===== src/rtl/ccsds_spi_frame_fetcher.sv =====
`default_nettype none
// ============================================================================
// Module      : ccsds_spi_frame_fetcher
// Description : AXI4-Lite master that drives an AXI Quad SPI slave, collects
//               CADU_BYTES bytes from its RX FIFO into a frame and hands it on.
// Revision    : 1.0 - initial release
// ============================================================================
module ccsds_spi_frame_fetcher #(
    parameter int          CADU_BYTES    = 4,
    parameter logic [31:0] SPI_BASE_ADDR = 32'h44A0_0000,
    parameter int          POLL_TIMEOUT  = 1024,
    parameter logic [7:0]  RSP_START     = 8'h69,
    parameter logic [7:0]  RSP_OKAY      = 8'h34,
    parameter logic [7:0]  CMD_RST       = 8'h22
) (
    input  logic                    m00_axi_aclk,
    input  logic                    m00_axi_aresetn,
    output logic [31:0]             m00_axi_awaddr,
    output logic [2:0]              m00_axi_awprot,
    output logic                    m00_axi_awvalid,
    input  logic                    m00_axi_awready,
    output logic [31:0]             m00_axi_wdata,
    output logic [3:0]              m00_axi_wstrb,
    output logic                    m00_axi_wvalid,
    input  logic                    m00_axi_wready,
    input  logic [1:0]              m00_axi_bresp,
    input  logic                    m00_axi_bvalid,
    output logic                    m00_axi_bready,
    output logic [31:0]             m00_axi_araddr,
    output logic [2:0]              m00_axi_arprot,
    output logic                    m00_axi_arvalid,
    input  logic                    m00_axi_arready,
    input  logic [31:0]             m00_axi_rdata,
    input  logic [1:0]              m00_axi_rresp,
    input  logic                    m00_axi_rvalid,
    output logic                    m00_axi_rready,
    output logic [CADU_BYTES*8-1:0] frame_o,
    output logic                    frame_valid_o,
    input  logic                    frame_ready_i,
    output logic [3:0]              fsm_state_o,
    output logic                    timeout_o,
    output logic                    bus_err_o
);

    localparam int c_FRAME_W = CADU_BYTES * 8;
    localparam int c_BYTE_W  = $clog2(CADU_BYTES + 1);
    localparam int c_POLL_W  = $clog2(POLL_TIMEOUT + 1);

    localparam logic [c_BYTE_W-1:0] c_LAST_BYTE = c_BYTE_W'(CADU_BYTES - 1);
    localparam logic [c_BYTE_W-1:0] c_BYTE_MAX  = c_BYTE_W'(CADU_BYTES);
    localparam logic [c_POLL_W-1:0] c_POLL_MAX  = c_POLL_W'(POLL_TIMEOUT);

    localparam logic [31:0] c_ADDR_SPICR  = SPI_BASE_ADDR + 32'h60;
    localparam logic [31:0] c_ADDR_IPIER  = SPI_BASE_ADDR + 32'h28;
    localparam logic [31:0] c_ADDR_DGIER  = SPI_BASE_ADDR + 32'h1C;
    localparam logic [31:0] c_ADDR_SPISR  = SPI_BASE_ADDR + 32'h64;
    localparam logic [31:0] c_ADDR_SPIDTR = SPI_BASE_ADDR + 32'h68;
    localparam logic [31:0] c_ADDR_SPIDRR = SPI_BASE_ADDR + 32'h6C;

    typedef enum logic [3:0] {
        ST_INIT_CR    = 4'd0,
        ST_INIT_IPIER = 4'd1,
        ST_INIT_DGIER = 4'd2,
        ST_SEND_START = 4'd3,
        ST_POLL_SR    = 4'd4,
        ST_READ_DRR   = 4'd5,
        ST_FRAME_OUT  = 4'd6,
        ST_SEND_ACK   = 4'd7,
        ST_FIFO_RST   = 4'd8
    } state_t;

    state_t r_state;
    state_t w_next;

    logic                 r_awvalid, r_wvalid, r_bready, r_arvalid, r_rready;
    logic [31:0]          r_awaddr, r_wdata, r_araddr;
    logic [c_FRAME_W-1:0] r_frame;
    logic                 r_frame_valid;
    logic                 r_timeout;
    logic                 r_bus_err;
    logic [c_BYTE_W-1:0]  r_byte_cnt;
    logic [c_POLL_W-1:0]  r_poll_cnt;

    logic                 w_idle, w_wr_done, w_rd_done;
    logic                 w_start_wr, w_start_rd;
    logic [31:0]          w_addr, w_data;
    logic                 w_shift, w_inc_byte, w_clr_cnt, w_inc_poll, w_clr_poll, w_timeout;
    logic [c_POLL_W-1:0]  w_poll_inc;
    logic [7:0]           w_rx_byte;
    logic [c_FRAME_W-1:0] w_frame_shifted;
    logic                 w_unused_rdata;

    assign w_idle     = !(r_awvalid || r_wvalid || r_bready || r_arvalid || r_rready);
    assign w_wr_done  = r_bready && m00_axi_bvalid;
    assign w_rd_done  = r_rready && m00_axi_rvalid;
    assign w_rx_byte  = m00_axi_rdata[7:0];
    assign w_poll_inc = (r_poll_cnt == c_POLL_MAX) ? r_poll_cnt : r_poll_cnt + 1'b1;
    assign w_unused_rdata = &{1'b0, m00_axi_rdata[31:8]};

    // New bytes enter at the LSB end so the first byte ends up in the MSBs.
    generate
        if (CADU_BYTES == 1) begin : g_shift_single
            assign w_frame_shifted = w_rx_byte;
        end else begin : g_shift_multi
            assign w_frame_shifted = {r_frame[c_FRAME_W-9:0], w_rx_byte};
        end
    endgenerate

    always_ff @(posedge m00_axi_aclk or negedge m00_axi_aresetn) begin
        if (!m00_axi_aresetn) begin
            r_state <= ST_INIT_CR;
        end else begin
            r_state <= w_next;
        end
    end

    always_comb begin
        w_next     = r_state;
        w_start_wr = 1'b0;
        w_start_rd = 1'b0;
        w_addr     = c_ADDR_SPICR;
        w_data     = 32'h0000_0182;
        w_shift    = 1'b0;
        w_inc_byte = 1'b0;
        w_clr_cnt  = 1'b0;
        w_inc_poll = 1'b0;
        w_clr_poll = 1'b0;
        w_timeout  = 1'b0;
        case (r_state)
            ST_INIT_CR: begin
                w_start_wr = w_idle;
                if (w_wr_done) w_next = ST_INIT_IPIER;
            end
            ST_INIT_IPIER: begin
                w_start_wr = w_idle;
                w_addr     = c_ADDR_IPIER;
                w_data     = 32'h0000_0100;
                if (w_wr_done) w_next = ST_INIT_DGIER;
            end
            ST_INIT_DGIER: begin
                w_start_wr = w_idle;
                w_addr     = c_ADDR_DGIER;
                w_data     = 32'h8000_0000;
                if (w_wr_done) w_next = ST_SEND_START;
            end
            ST_SEND_START: begin
                w_start_wr = w_idle;
                w_addr     = c_ADDR_SPIDTR;
                w_data     = {24'h0, RSP_START};
                w_clr_cnt  = 1'b1;
                if (w_wr_done) w_next = ST_POLL_SR;
            end
            ST_POLL_SR: begin
                w_start_rd = w_idle;
                w_addr     = c_ADDR_SPISR;
                if (w_rd_done) begin
                    if (m00_axi_rdata[0]) begin
                        w_inc_poll = 1'b1;
                        if (w_poll_inc == c_POLL_MAX) begin
                            w_timeout = 1'b1;
                            w_next    = ST_FIFO_RST;
                        end
                    end else begin
                        w_clr_poll = 1'b1;
                        w_next     = ST_READ_DRR;
                    end
                end
            end
            ST_READ_DRR: begin
                w_start_rd = w_idle;
                w_addr     = c_ADDR_SPIDRR;
                if (w_rd_done) begin
                    // A restart command is only honoured as the first byte of a frame.
                    if ((r_byte_cnt == '0) && (w_rx_byte == CMD_RST)) begin
                        w_next = ST_FIFO_RST;
                    end else begin
                        w_shift    = 1'b1;
                        w_inc_byte = 1'b1;
                        w_next     = (r_byte_cnt == c_LAST_BYTE) ? ST_FRAME_OUT : ST_POLL_SR;
                    end
                end
            end
            ST_FRAME_OUT: begin
                if (r_frame_valid && frame_ready_i) w_next = ST_SEND_ACK;
            end
            ST_SEND_ACK: begin
                w_start_wr = w_idle;
                w_addr     = c_ADDR_SPIDTR;
                w_data     = {24'h0, RSP_OKAY};
                if (w_wr_done) begin
                    w_clr_cnt = 1'b1;
                    w_next    = ST_POLL_SR;
                end
            end
            ST_FIFO_RST: begin
                w_start_wr = w_idle;
                w_data     = 32'h0000_01E2;
                if (w_wr_done) w_next = ST_SEND_START;
            end
            default: begin
                w_next = ST_INIT_CR;
            end
        endcase
    end

    // Single-outstanding AXI engine: a write completes when B is accepted,
    // a read when R is accepted.
    always_ff @(posedge m00_axi_aclk or negedge m00_axi_aresetn) begin
        if (!m00_axi_aresetn) begin
            r_awvalid <= 1'b0;
            r_wvalid  <= 1'b0;
            r_bready  <= 1'b0;
            r_arvalid <= 1'b0;
            r_rready  <= 1'b0;
            r_awaddr  <= '0;
            r_wdata   <= '0;
            r_araddr  <= '0;
        end else begin
            if (w_start_wr) begin
                r_awaddr  <= w_addr;
                r_wdata   <= w_data;
                r_awvalid <= 1'b1;
                r_wvalid  <= 1'b1;
            end else begin
                if (r_awvalid && m00_axi_awready) r_awvalid <= 1'b0;
                if (r_wvalid && m00_axi_wready)   r_wvalid  <= 1'b0;
                if ((r_awvalid || r_wvalid) &&
                    !(r_awvalid && !m00_axi_awready) &&
                    !(r_wvalid && !m00_axi_wready)) begin
                    r_bready <= 1'b1;
                end
                if (w_wr_done) r_bready <= 1'b0;
            end
            if (w_start_rd) begin
                r_araddr  <= w_addr;
                r_arvalid <= 1'b1;
            end else begin
                if (r_arvalid && m00_axi_arready) begin
                    r_arvalid <= 1'b0;
                    r_rready  <= 1'b1;
                end
                if (w_rd_done) r_rready <= 1'b0;
            end
        end
    end

    always_ff @(posedge m00_axi_aclk or negedge m00_axi_aresetn) begin
        if (!m00_axi_aresetn) begin
            r_frame       <= '0;
            r_frame_valid <= 1'b0;
            r_timeout     <= 1'b0;
            r_bus_err     <= 1'b0;
            r_byte_cnt    <= '0;
            r_poll_cnt    <= '0;
        end else begin
            if (w_shift) r_frame <= w_frame_shifted;
            r_frame_valid <= (w_next == ST_FRAME_OUT);
            r_timeout     <= w_timeout;
            if ((w_wr_done && (m00_axi_bresp != 2'b00)) ||
                (w_rd_done && (m00_axi_rresp != 2'b00))) begin
                r_bus_err <= 1'b1;
            end
            if (w_clr_cnt) begin
                r_byte_cnt <= '0;
            end else if (w_inc_byte && (r_byte_cnt != c_BYTE_MAX)) begin
                r_byte_cnt <= r_byte_cnt + 1'b1;
            end
            if (w_clr_cnt || w_clr_poll) begin
                r_poll_cnt <= '0;
            end else if (w_inc_poll) begin
                r_poll_cnt <= w_poll_inc;
            end
        end
    end

    assign m00_axi_awaddr  = r_awaddr;
    assign m00_axi_awprot  = 3'b000;
    assign m00_axi_awvalid = r_awvalid;
    assign m00_axi_wdata   = r_wdata;
    assign m00_axi_wstrb   = 4'hF;
    assign m00_axi_wvalid  = r_wvalid;
    assign m00_axi_bready  = r_bready;
    assign m00_axi_araddr  = r_araddr;
    assign m00_axi_arprot  = 3'b000;
    assign m00_axi_arvalid = r_arvalid;
    assign m00_axi_rready  = r_rready;
    assign frame_o         = r_frame;
    assign frame_valid_o   = r_frame_valid;
    assign fsm_state_o     = r_state;
    assign timeout_o       = r_timeout;
    assign bus_err_o       = r_bus_err;

endmodule
`default_nettype wire


===== config.mk =====
export PLATFORM = ihp-sg13g2
export DESIGN_NAME = ccsds_spi_frame_fetcher
export DESIGN_NICKNAME = d
export VERILOG_FILES = /design/src/rtl/ccsds_spi_frame_fetcher.sv
export SDC_FILE = /design/constraint.sdc
export NUM_CORES = 1
export LEC_CHECK = 0
export BUFFER_PORTS_ARGS = -buffer_cell sg13g2_buf_2
export CORE_ASPECT_RATIO = 2
export CORE_MARGIN = 20
export CORE_UTILIZATION = 35
export CTS_CLUSTER_DIAMETER = 60
export DETAILED_ROUTE_END_ITERATION = 12
export HOLD_SLACK_MARGIN = 0.1
export PLACE_DENSITY = 0.61
export SYNTH_ARGS = -nofsm -noshare
export SYNTH_HDL_FRONTEND = slang
export SYNTH_SLANG_ARGS = --single-unit
export TNS_END_PERCENT = 50

===== constraint.sdc =====
create_clock -name m00_axi_aclk -period 3.7 [get_ports m00_axi_aclk]
set_clock_uncertainty 0.15 [all_clocks]
set_input_delay 0 -clock m00_axi_aclk [delete_from_list [all_inputs] [get_ports m00_axi_aclk]]
set_output_delay 0 -clock m00_axi_aclk [all_outputs]
set_load 0.05 [all_outputs]

==> impl_results.md, run 1 <==
- CTS root buffer: buf_8
- Final HPWL DP: 12400 µm
- Tot GR Track Use: 6.31%
- Post-Synthesis Cells: 417
- Max stage delay on crit path: 0.25 ns
- CP arrival: between 1.5 and 2 ns
- Core Footprint: 19600 µm²
- Max transition margin: 86.2%
- Sequential element share of the synthesized area: 53.1%
- Critical-path top delay cell: dfrbpq_1
- CP cell instances: and2_2 > nand4_1 > a21oi_2 > buf_1 > buf_1 > mux2_1
- Die Y: 240 µm
- Die area: 33600 µm²
- Peak supply drop: 5.34 mV
- N_diodes: 0
- Final period util: between 50% and 60%
- Crit. End Element: register
- Crit path required time: around 3.7 ns
- Synth top area cells: dfrbpq_1 53%, buf_1 9.7%, mux2_1 7.8%, o21ai_1 5.0%, nor2_1 2.7%
- Area delta synth->final: 26.2%
- Routability cong.: 0.612
- CP max FO: 8
- Clock net sink count: 76
- NumNets Final: 592
- Avg Synthesized Cell Area: 16.8 µm²
- Residual DRC count: 0
- Fin. Hold Viols: 0
- Delay-heaviest family, CP: buffers and inverters
- Tap cells: 0
- Worst skew pair latency: 0.29 ns
- Predominant post-synthesis flop cell: dfrbpq_1
- Placed standard-cell area: 7750 µm²
- Post-synthesis compound-gate area fraction: under 10%
- Yosys cell types: 36
- Io pins: 194
- Unrepaired setup endpoints after global routing: no
- Number of global-route vias before repair: 3173
- Largest area contributor in the netlist: dfrbpq_1
- Dpl cells: between 500 and 600
- Routed vias: 3016
- PortBufs: 91
- Yosys reg bits: 76
- Worst r2r dst: frame_o[3]
- CTS tree: built
- Hold WC Path Type: input pin to register
- P per Cell Area: approximately 360 nW/µm²
- Area of the mapped netlist: 7010 µm²
- Placement row count: 52
- Final design utilization: 45.1%
- Top post-synthesis cells by count: 94 x buf_1, 76 x dfrbpq_1, 39 x o21ai_1, 30 x mux2_1, 26 x nor2_1
- Place WS: 1.80 ns
- WL/cell: 27.8 µm
- Worst Path Class, Setup: register to register
- Max-fanout violation count: 1
- Area share of and/or/nand/nor cells after synthesis: 15.1%
- Final WS setup: 1.82 ns
- DRT iter0 DRCs: between 100 and 150
- CP most frequent cell: buf_1
- Detail Route Antenna Nets: 0
- Worst Reg-to-Reg Cells: 6
- Crit path time final: 1.88 ns
- Initial DRT Pass Iterations: 4
- Most common cell in the netlist: buf_1
- Combinational power share: 27.8%
- Clk pin slew, worst setup/hold paths: around 0.030 ns
- H-tree level count: 4
- Initial core utilization: about 36%
- Post-route design area: 8850 µm²
- Yosys warning count: 1
- Violated checks: fanout limit
- DR vias/cell: 5.48
- Hold Path Sink: bus_err_o
- Max Cap Viol: 0
- Fraction of layout cells with a size suffix above 1: 21.5%
- Slew @ Worst Pin: 0.346 ns
- FF-to-FF setup slack: 1.82 ns
- Final setup violation count: 0
- Leakage Power: 727 nW
- Share of Yosys cell area claimed by the top area cell type: 53.1%
- WHS Path Cells: 4
- Net Switching: 0.984 mW
- Initial antenna violation count: 0
- Slew Viols, Final: 0
- Clock network power share: 28.7%
- Largest net degree at the start of global routing: 17
- Hold_ws: between 0.1 and 0.15 ns
- Run status: finished, violations left
- Overall Power: 3.20 mW
- HP Start: m00_axi_bresp[1]
- Global-route wire length before repair: ~23000 µm
- Internal power: 2.21 mW
- # resized after CTS: 0
- Die Wd: 140 µm
- Grt total ovfl: 0
- XOR/XNOR share of the synthesized area: 0.207%
- Largest family of logic cells by synthesized area: simple AND/OR/NAND/NOR gates
- Reg power frac: 43.5%
- CP startpoint kind: register
- Maximum clock insertion buffer count: 2
- Finished Layout Cells: 550
- CTS buffer count: 17
- Setup TNS: 0 ns
- Critical path buffer and inverter count: 2
- Sw Share: 30.8%
- Max Freq: 532 MHz
- Reg-to-reg startpoint: m00_axi_rready
- Post-synthesis mux area share: 8.62%
- Total routed wirelength: 15300 µm
## cell families after synthesis
family,Yosys count
muxes,33
xor gates and xnor gates,1
other,2
AOI/OAI and AO/OA,71
and+or+nand+nor,119
buffers and inverters,115
DFF,76
## cells in the final DEF (no fill, tap or decap), types with 14 or more instances in the layout
cell and count:
nand2_1 23, nor2_1 26, dlygate4sd3_1 20, buf_2 91
dfrbpq_1 76, inv_1 17, buf_1 26, tielo 74
mux2_1 30, a21oi_1 16, o21ai_1 39, buf_16 16
nand2b_1 14
## state kept, by name, indices dropped and copies added, names as in the netlist, 3 cells and up
signal          cells
frame_o            32
m00_axi_wdata       6
m00_axi_araddr      6
fsm_state_o         4
r_poll_cnt         11
m00_axi_awaddr      6
r_byte_cnt          3
## worst max-delay path by stage
stage | startpoint | endpoint | slack (ns) | depth (start not counted)
CTS | m00_axi_rready | frame_o[4] | 1.80 | 6
detailed placement | m00_axi_rready | frame_o[11] | 1.80 | 6
global placement | m00_axi_rready | frame_o[3] | 1.85 | 6
global route | m00_axi_rready | frame_o[3] | 1.65 | 6
finish | m00_axi_rready | frame_o[3] | 1.82 | 6
floorplan | m00_axi_rready | frame_o[23] | 2.15 | 6
## power by group through the flow
stage / Combinational, mW / Sequential [mW] / Clock (mW)
5_1_grt: 0.956 / 1.41 / 0.961
6_report: 0.889 / 1.39 / 0.916
4_1_cts: 0.893 / 1.39 / 0.932
2_1_floorplan: 0.426 / 1.62 / 0
3_3_place_gp: 0.869 / 1.40 / 0
3_5_place_dp: 0.874 / 1.40 / 0
## routing by layer
layer | track usage (%) | wire, µm | share of wire, %
Metal2 | 15.9 | 8080 | 53
Metal3 | 9.91 | 6920 | 45
Metal4 | 0.165 | 312 | 2.0
Metal5 | 0 | 0 | 0
## cell type report
cell class | count | area (µm²)
fillers | 1179 | 10800
repair buffers | 137 | 1340
clock inverters | 4 | 21.8
clock buffers | 17 | 749
flip-flops and latches | 76 | 3720
tie cells | 78 | 566
inverters | 14 | 78.0
multi-input cells | 224 | 2370
## worst reg2reg max path: stages, from the launching register on
cell	delay, ns
dfrbpq_1	0.25
and2_2	0.19
nand4_1	0.20
a21oi_2	0.25
buf_1	0.25
buf_1	0.25
mux2_1	0.21
## timing repair
item | 4_1_cts | 5_1_grt
setup buffers | 0 | 0
hold buffers | 20 | 0
endpoints found under the hold margin | 42 | 0
Note: power is estimated with default switching activity, not from simulation.
==> run 2, diff against run 1 <==
==> constraint.sdc (replaced) <==
create_clock -name m00_axi_aclk -period 1.83 [get_ports m00_axi_aclk]
set_clock_uncertainty 0.15 [all_clocks]
set_input_delay 0 -clock m00_axi_aclk [delete_from_list [all_inputs] [get_ports m00_axi_aclk]]
set_output_delay 0 -clock m00_axi_aclk [all_outputs]
set_load 0.05 [all_outputs]
==> impl_results.md, run 2 (synthesized netlist as in run 1, its figures left out) <==
- Run status: finished, violations left
- Violated checks: fanout limit
- Unrepaired setup endpoints after global routing: no
- Tap cells: 0 (unchanged)
- Tot GR Track Use: 6.48% (+0.17 points)
- Hold_ws: 0.123 ns (+0.00358 ns)
- Peak supply drop: 7.06 mV (+32%)
- Leakage Power: 719 nW (-1.0%)
- Slew @ Worst Pin: 0.369 ns (+0.0234 ns)
- Max Freq: around 610 MHz
- Largest register FFs: 32 (unchanged)
- Slew Viols, Final: 0 (unchanged)
- Total routed wirelength: 15500 µm (+1.0%)
- Post-route design area: 8910 µm² (+0.61%)
- Residual DRC count: 0 (unchanged)
- Max-fanout violation count: 1 (unchanged)
- Routability cong.: 0.610 (-0.36%)
- Global-route wire length before repair: 23600 µm (+2.8%)
- Commonest non-fill, non-tap cell in the layout: buf_2
- NumNets Final: 596 (+0.68%)
- Setup crit start: m00_axi_rdata[6]
- Initial antenna violation count: 0 (unchanged)
- Maximum clock insertion buffer count: 2 (unchanged)
- P per Cell Area: 727 nW/µm² (+100%)
- Commonest non-fill, non-tap cells in the layout: 96 x buf_2, 76 x dfrbpq_1, 74 x tielo, 39 x o21ai_1, 30 x mux2_1
- Crit path required time: 1.86 ns (-1.86 ns)
- Die Wd: 140 µm (unchanged)
- Routed vias: 3038 (+0.73%)
- Max transition margin: 85.3% (-0.93 points)
- WL/cell: 27.9 µm (+0.31%)
- HP Start: m00_axi_araddr[4]
- CP cell instances: dlygate4sd3_1 > dlygate4sd3_1 > buf_2 > nor2_1 > and4_1 > a21oi_2 > buf_8 > buf_1 > mux2_1
- Clk pin slew, worst setup/hold paths: 0.03 ns (about the same)
- H-tree level count: 4 (unchanged)
- Core Footprint: 19600 µm² (unchanged)
- Die area: 33600 µm² (unchanged)
- Worst Reg-to-Reg Cells: 6 (unchanged)
- Final HPWL DP: 12500 µm (+0.82%)
- Crit. End Element: register
- Worst skew pair latency: 0.30 ns (about the same)
- CTS tree: built
- DRT iter0 DRCs: 162 (+27%)
- Critical path buffer and inverter count: 5 (+3)
- Die Y: 240 µm (unchanged)
- PortBufs: 91 (unchanged)
- Clock net sink count: 76 (unchanged)
- Final period util: ~90%
- Setup TNS: 0 ns (unchanged)
- Worst r2r dst: frame_o[4]
- WL Metal4: 483 µm (+55%)
- N_diodes: 0 (unchanged)
- Fraction of layout cells with a size suffix above 1: 22.4% (+0.93 points)
- CP arrival: 1.68 ns (-0.22 ns)
- Number of global-route vias before repair: 3292 (+3.8%)
- Initial DRT Pass Iterations: 4 (unchanged)
- FILL cells: 1203 (+2.0%)
- WL Metal2: 8140 µm (+0.71%)
- Final setup violation count: 0 (unchanged)
- CTS buffer count: 17 (unchanged)
- CP max FO: 8 (unchanged)
- Area delta synth->final: 27.0%
- Hold WC Path Type: register to register
- Overall Power: 6.48 mW (+100%)
- Final design utilization: 45.4% (+0.28 points)
- Placed standard-cell area: 7810 µm² (+0.70%)
- DR vias/cell: 5.48 (about the same)
- Io pins: 194 (unchanged)
- Max Cap Viol: 0 (unchanged)
- Grt total ovfl: 0 (unchanged)
- FF-to-FF setup slack: 0.25 ns (-1.57 ns)
- Metal3 wire length: 6850 µm (-0.98%)
- Hold Path Sink: m00_axi_araddr[4]
- Max stage delay on crit path: 0.38 ns (+0.13 ns)
- CP startpoint kind: input pin
- Initial core utilization: 35.7% (unchanged)
- Largest net degree at the start of global routing: 17 (unchanged)
- Crit path time final: about 1.7 ns
- Delay-heaviest family, CP: buffers and inverters
- Detail Route Antenna Nets: 0 (unchanged)
- Placement row count: 52 (unchanged)
- WHS Path Cells: 1 (-3)
- Critical-path top delay cell: dlygate4sd3_1
- CP most frequent cell: dlygate4sd3_1
- Fin. Hold Viols: 0 (unchanged)
- CTS root buffer: buf_8
- Worst Path Class, Setup: input pin to register
- Reg-to-reg startpoint: m00_axi_rready
## run 2: cell types whose count changed in the layout (fill, tap and decap cells not counted)
cell	change
buf_2	+5
buf_1	-2
buf_8	+1
## run 2: worst max path at each step
stage | to | slack (ns) | cells past startpoint
after floorplan | frame_o[23] | 0.28 | 6
after global placement | frame_o[3] | 0.29 | 6
after detailed placement | frame_o[3] | 0.24 | 6
after CTS | frame_o[4] | 0.24 | 6
after global routing | frame_o[12] | 0.12 | 9
final | frame_o[4] | 0.18 | 9
## run 2: where the power goes
| group | switching (mW) | internal [mW] |
|---|---|---|
| combinational | 1.30 | 0.500 |
| sequential | 0.148 | 2.67 |
| clock | 0.545 | 1.31 |
## run 2: area by class of cell
class	instances	area, µm²	area share (%)
Clock inverter	4	21.8	0.244
Clock buffer	17	749	8.41
Multi-Input combinational cell	224	2370	26.6
Sequential cell	76	3720	41.8
Tie cell	78	566	6.36
Timing Repair Buffer	141	1400	15.7
Inverter	14	78.0	0.876
## run 2: repair_timing
| item | 4_1_cts | 5_1_grt |
|---|---|---|
| hold endpoints to repair | 61 | 1 |
| hold buffers | 19 | 1 |
| endpoints found under the setup margin | 0 | 0 |
| resized for setup | 0 | 0 |
| setup buffers | 0 | 0 |
## run 2: routing by layer
metal   GRT usage [%]  share of wire (%)  up-vias
Metal1              -                  -     1596
Metal2           16.9                 53     1379
Metal3           9.84                 44       63
Metal4         0.0275                3.1        0
Metal5              0                  0        -
## run 2: metrics by stage
step / worst slack (ns) / instances
2_1_floorplan: 0.276 / 493
3_3_place_gp: 0.285 / 513
3_5_place_dp: 0.241 / 513
4_1_cts: 0.235 / 553
5_1_grt: 0.124 / 554
6_report: 0.179 / 554
==> run 3, diff against run 2 <==
--- a/config.mk
+++ b/config.mk
@@ -6,7 +6,7 @@
 export NUM_CORES = 1
 export LEC_CHECK = 0
 export BUFFER_PORTS_ARGS = -buffer_cell sg13g2_buf_2
-export CORE_ASPECT_RATIO = 2
+export CORE_ASPECT_RATIO = 0.9
 export CORE_MARGIN = 20
 export CORE_UTILIZATION = 35
 export CTS_CLUSTER_DIAMETER = 60
==> impl_results.md, run 3 (synthesized netlist as in run 1, its figures left out) <==
- Run status: finished, violations left
- Violated checks: fanout limit
- Internal power: 4.48 mW (about the same)
- DR vias/cell: 5.51 (+0.39%)
- Max Cap Viol: 0 (unchanged)
- CP arrival: 1.72 ns (+0.04 ns)
- Commonest non-fill, non-tap cells in the layout: 93 x buf_2, 76 x dfrbpq_1, 74 x tielo, 39 x o21ai_1, 32 x buf_1
- CP startpoint kind: input pin
- Clock net sink count: 76 (unchanged)
- Net Switching: 2.02 mW (+1.2%)
- Tap cells: 0 (unchanged)
- # resized after CTS: 0 (unchanged)
- CP max FO: 8 (unchanged)
- Dpl cells: 517 (+0.78%)
- Slew @ Worst Pin: 0.389 ns (+0.0199 ns)
- CP most frequent cell: dlygate4sd3_1
- WL/cell: 27.7 µm (-0.77%)
- Grt total ovfl: 0 (unchanged)
- P per Cell Area: 729 nW/µm² (+0.30%)
- Maximum clock insertion buffer count: 2 (unchanged)
- Number of global-route vias before repair: 3366 (+2.2%)
- Initial antenna violation count: 0 (unchanged)
- Max Freq: 592 MHz (-2.3%)
- Final HPWL DP: 12200 µm (-2.5%)
- Commonest non-fill, non-tap cell in the layout: buf_2
- Initial DRT Pass Iterations: 4 (unchanged)
- Placement row count: 34 (-35%)
- CP cell instances: dlygate4sd3_1 > dlygate4sd3_1 > buf_2 > nor3_1 > and4_1 > a21oi_2 > buf_1 > mux2_1
- DRT iter0 DRCs: 161 (-0.62%)
- Leakage Power: 699 nW (-2.9%)
- Setup TNS: 0 ns (unchanged)
- Die area: 33000 µm² (-2.0%)
- Reg power frac: 43.5% (about the same)
- Final WS setup: 0.140 ns (-0.0395 ns)
- Max transition margin: 84.5% (-0.79 points)
- Crit. End Element: register
- Slew Viols, Final: 0 (unchanged)
- Clk pin slew, worst setup/hold paths: 0.03 ns (about the same)
- Die Wd: 189 µm (+35%)
- CTS root buffer: buf_8
- Crit path time final: 1.69 ns (+0.0395 ns)
- Final period util: 92.4% (+2.2 points)
- Fraction of layout cells with a size suffix above 1: 21.5% (-0.88 points)
- Worst Path Class, Setup: input pin to register
- CTS buffer count: 17 (unchanged)
- Area delta synth->final: 27.1% (about the same)
- Max stage delay on crit path: 0.38 ns (about the same)
- Sw Share: 31.1% (+0.26 points)
- Post-CTS Setup Bufs: 0 (unchanged)
- Final setup violation count: 0 (unchanged)
- Global-route wire length before repair: 23600 µm (unchanged)
- Finished Layout Cells: 558 (+0.72%)
- Clock network power share: 28.7% (about the same)
- Routability cong.: 0.578 (-5.2%)
- Hold WC Path Type: input pin to register
- Worst skew pair latency: 0.29 ns (about the same)
- N_diodes: 0 (unchanged)
- H-tree level count: 4 (unchanged)
- NumNets Final: 600 (+0.67%)
- CTS tree: built
- Combinational power share: 27.8% (about the same)
- PortBufs: 91 (unchanged)
- Tot GR Track Use: 6.33% (-0.15 points)
- Crit path required time: 1.86 ns (about the same)
- Routed vias: 3072 (+1.1%)
- Total routed wirelength: 15500 µm (about the same)
- Unrepaired setup endpoints after global routing: no
- Max-fanout violation count: 1 (unchanged)
- CTS Hold Bufs: 19 (unchanged)
- Fin. Hold Viols: 0 (unchanged)
- Largest register FFs: 32 (unchanged)
- Largest net degree at the start of global routing: 17 (unchanged)
- Die Y: 174 µm (-27%)
- Residual DRC count: 0 (unchanged)
- Initial core utilization: 36.7% (+0.94 points)
- Peak supply drop: 5.95 mV (-16%)
- Critical-path top delay cell: dlygate4sd3_1
- Core Footprint: 19100 µm² (-2.6%)
- Io pins: 194 (unchanged)
- Detail Route Antenna Nets: 0 (unchanged)
- FILL cells: 1109 (-7.8%)
- Place WS: 0.237 ns (-0.00389 ns)
## run 3: changes by cell type in the layout (fill, tap and decap cells not counted), sizes merged
cell	change
buf	+4
## run 3: stage by stage
stage               hold WS, ns  cell area (µm²)  power, mW  utilization, %
floorplan               -0.0530             7560       4.14               -
global placement         0.0346             7820       4.59            40.9
detailed placement       0.0365             7820       4.61            40.9
CTS                       0.103             8900       6.52            46.5
global route              0.102             8910       6.76            46.6
finish                    0.124             8910       6.50            46.6
## run 3: critical path, delay by kind of cell
| kind | cells | cell delay (ns) |
|---|---|---|
| buffers and inverters | 4 | 1.03 |
| AND/OR/NAND/NOR | 2 | 0.36 |
| multiplexers | 1 | 0.17 |
| AO/OA/AOI/OAI | 1 | 0.15 |
## run 3: final timing paths
path                                   startpoint           endpoint  slack, ns  cells past startpoint
worst max-delay path             m00_axi_rdata[4]         frame_o[3]       0.14                      8
worst max register to register     m00_axi_bready          bus_err_o       0.26                      5
worst min register to register  m00_axi_araddr[4]  m00_axi_araddr[4]       0.13                      1
max in group asynchronous         m00_axi_aresetn      r_poll_cnt[6]       0.82                      4
min in group asynchronous         m00_axi_aresetn   m00_axi_wdata[7]       0.18                      2
worst min-delay path             m00_axi_rdata[7]         frame_o[7]       0.12                      3
## run 3: layout make-up
cell class	count	area, µm²	area share, %
multi-input combinational	224	2370	26.6
inverter	14	78.0	0.875
tie	78	566	6.35
timing repair buffer	145	1400	15.7
sequential	76	3720	41.8
clock buffer	17	749	8.41
clock inverter	4	21.8	0.244
## run 3: metal layers
| layer | share of wire (%) | up-vias | GRT usage [%] | routed length [µm] |
|---|---|---|---|---|
| Metal1 | - | 1595 | - | - |
| Metal2 | 49 | 1425 | 14.5 | 7570 |
| Metal4 | 1.3 | 0 | 0 | 208 |
| Metal5 | 0 | - | 0 | 0 |
| Metal3 | 50 | 52 | 11.2 | 7690 |
## run 3: power by group through the flow
stage	registers, mW	clock network, mW	logic, mW
after CTS	2.83	1.89	1.80
after global routing	2.86	1.96	1.94
final	2.83	1.86	1.81
after floorplan	3.28	0	0.861
after detailed placement	2.85	0	1.77
after global placement	2.83	0	1.76
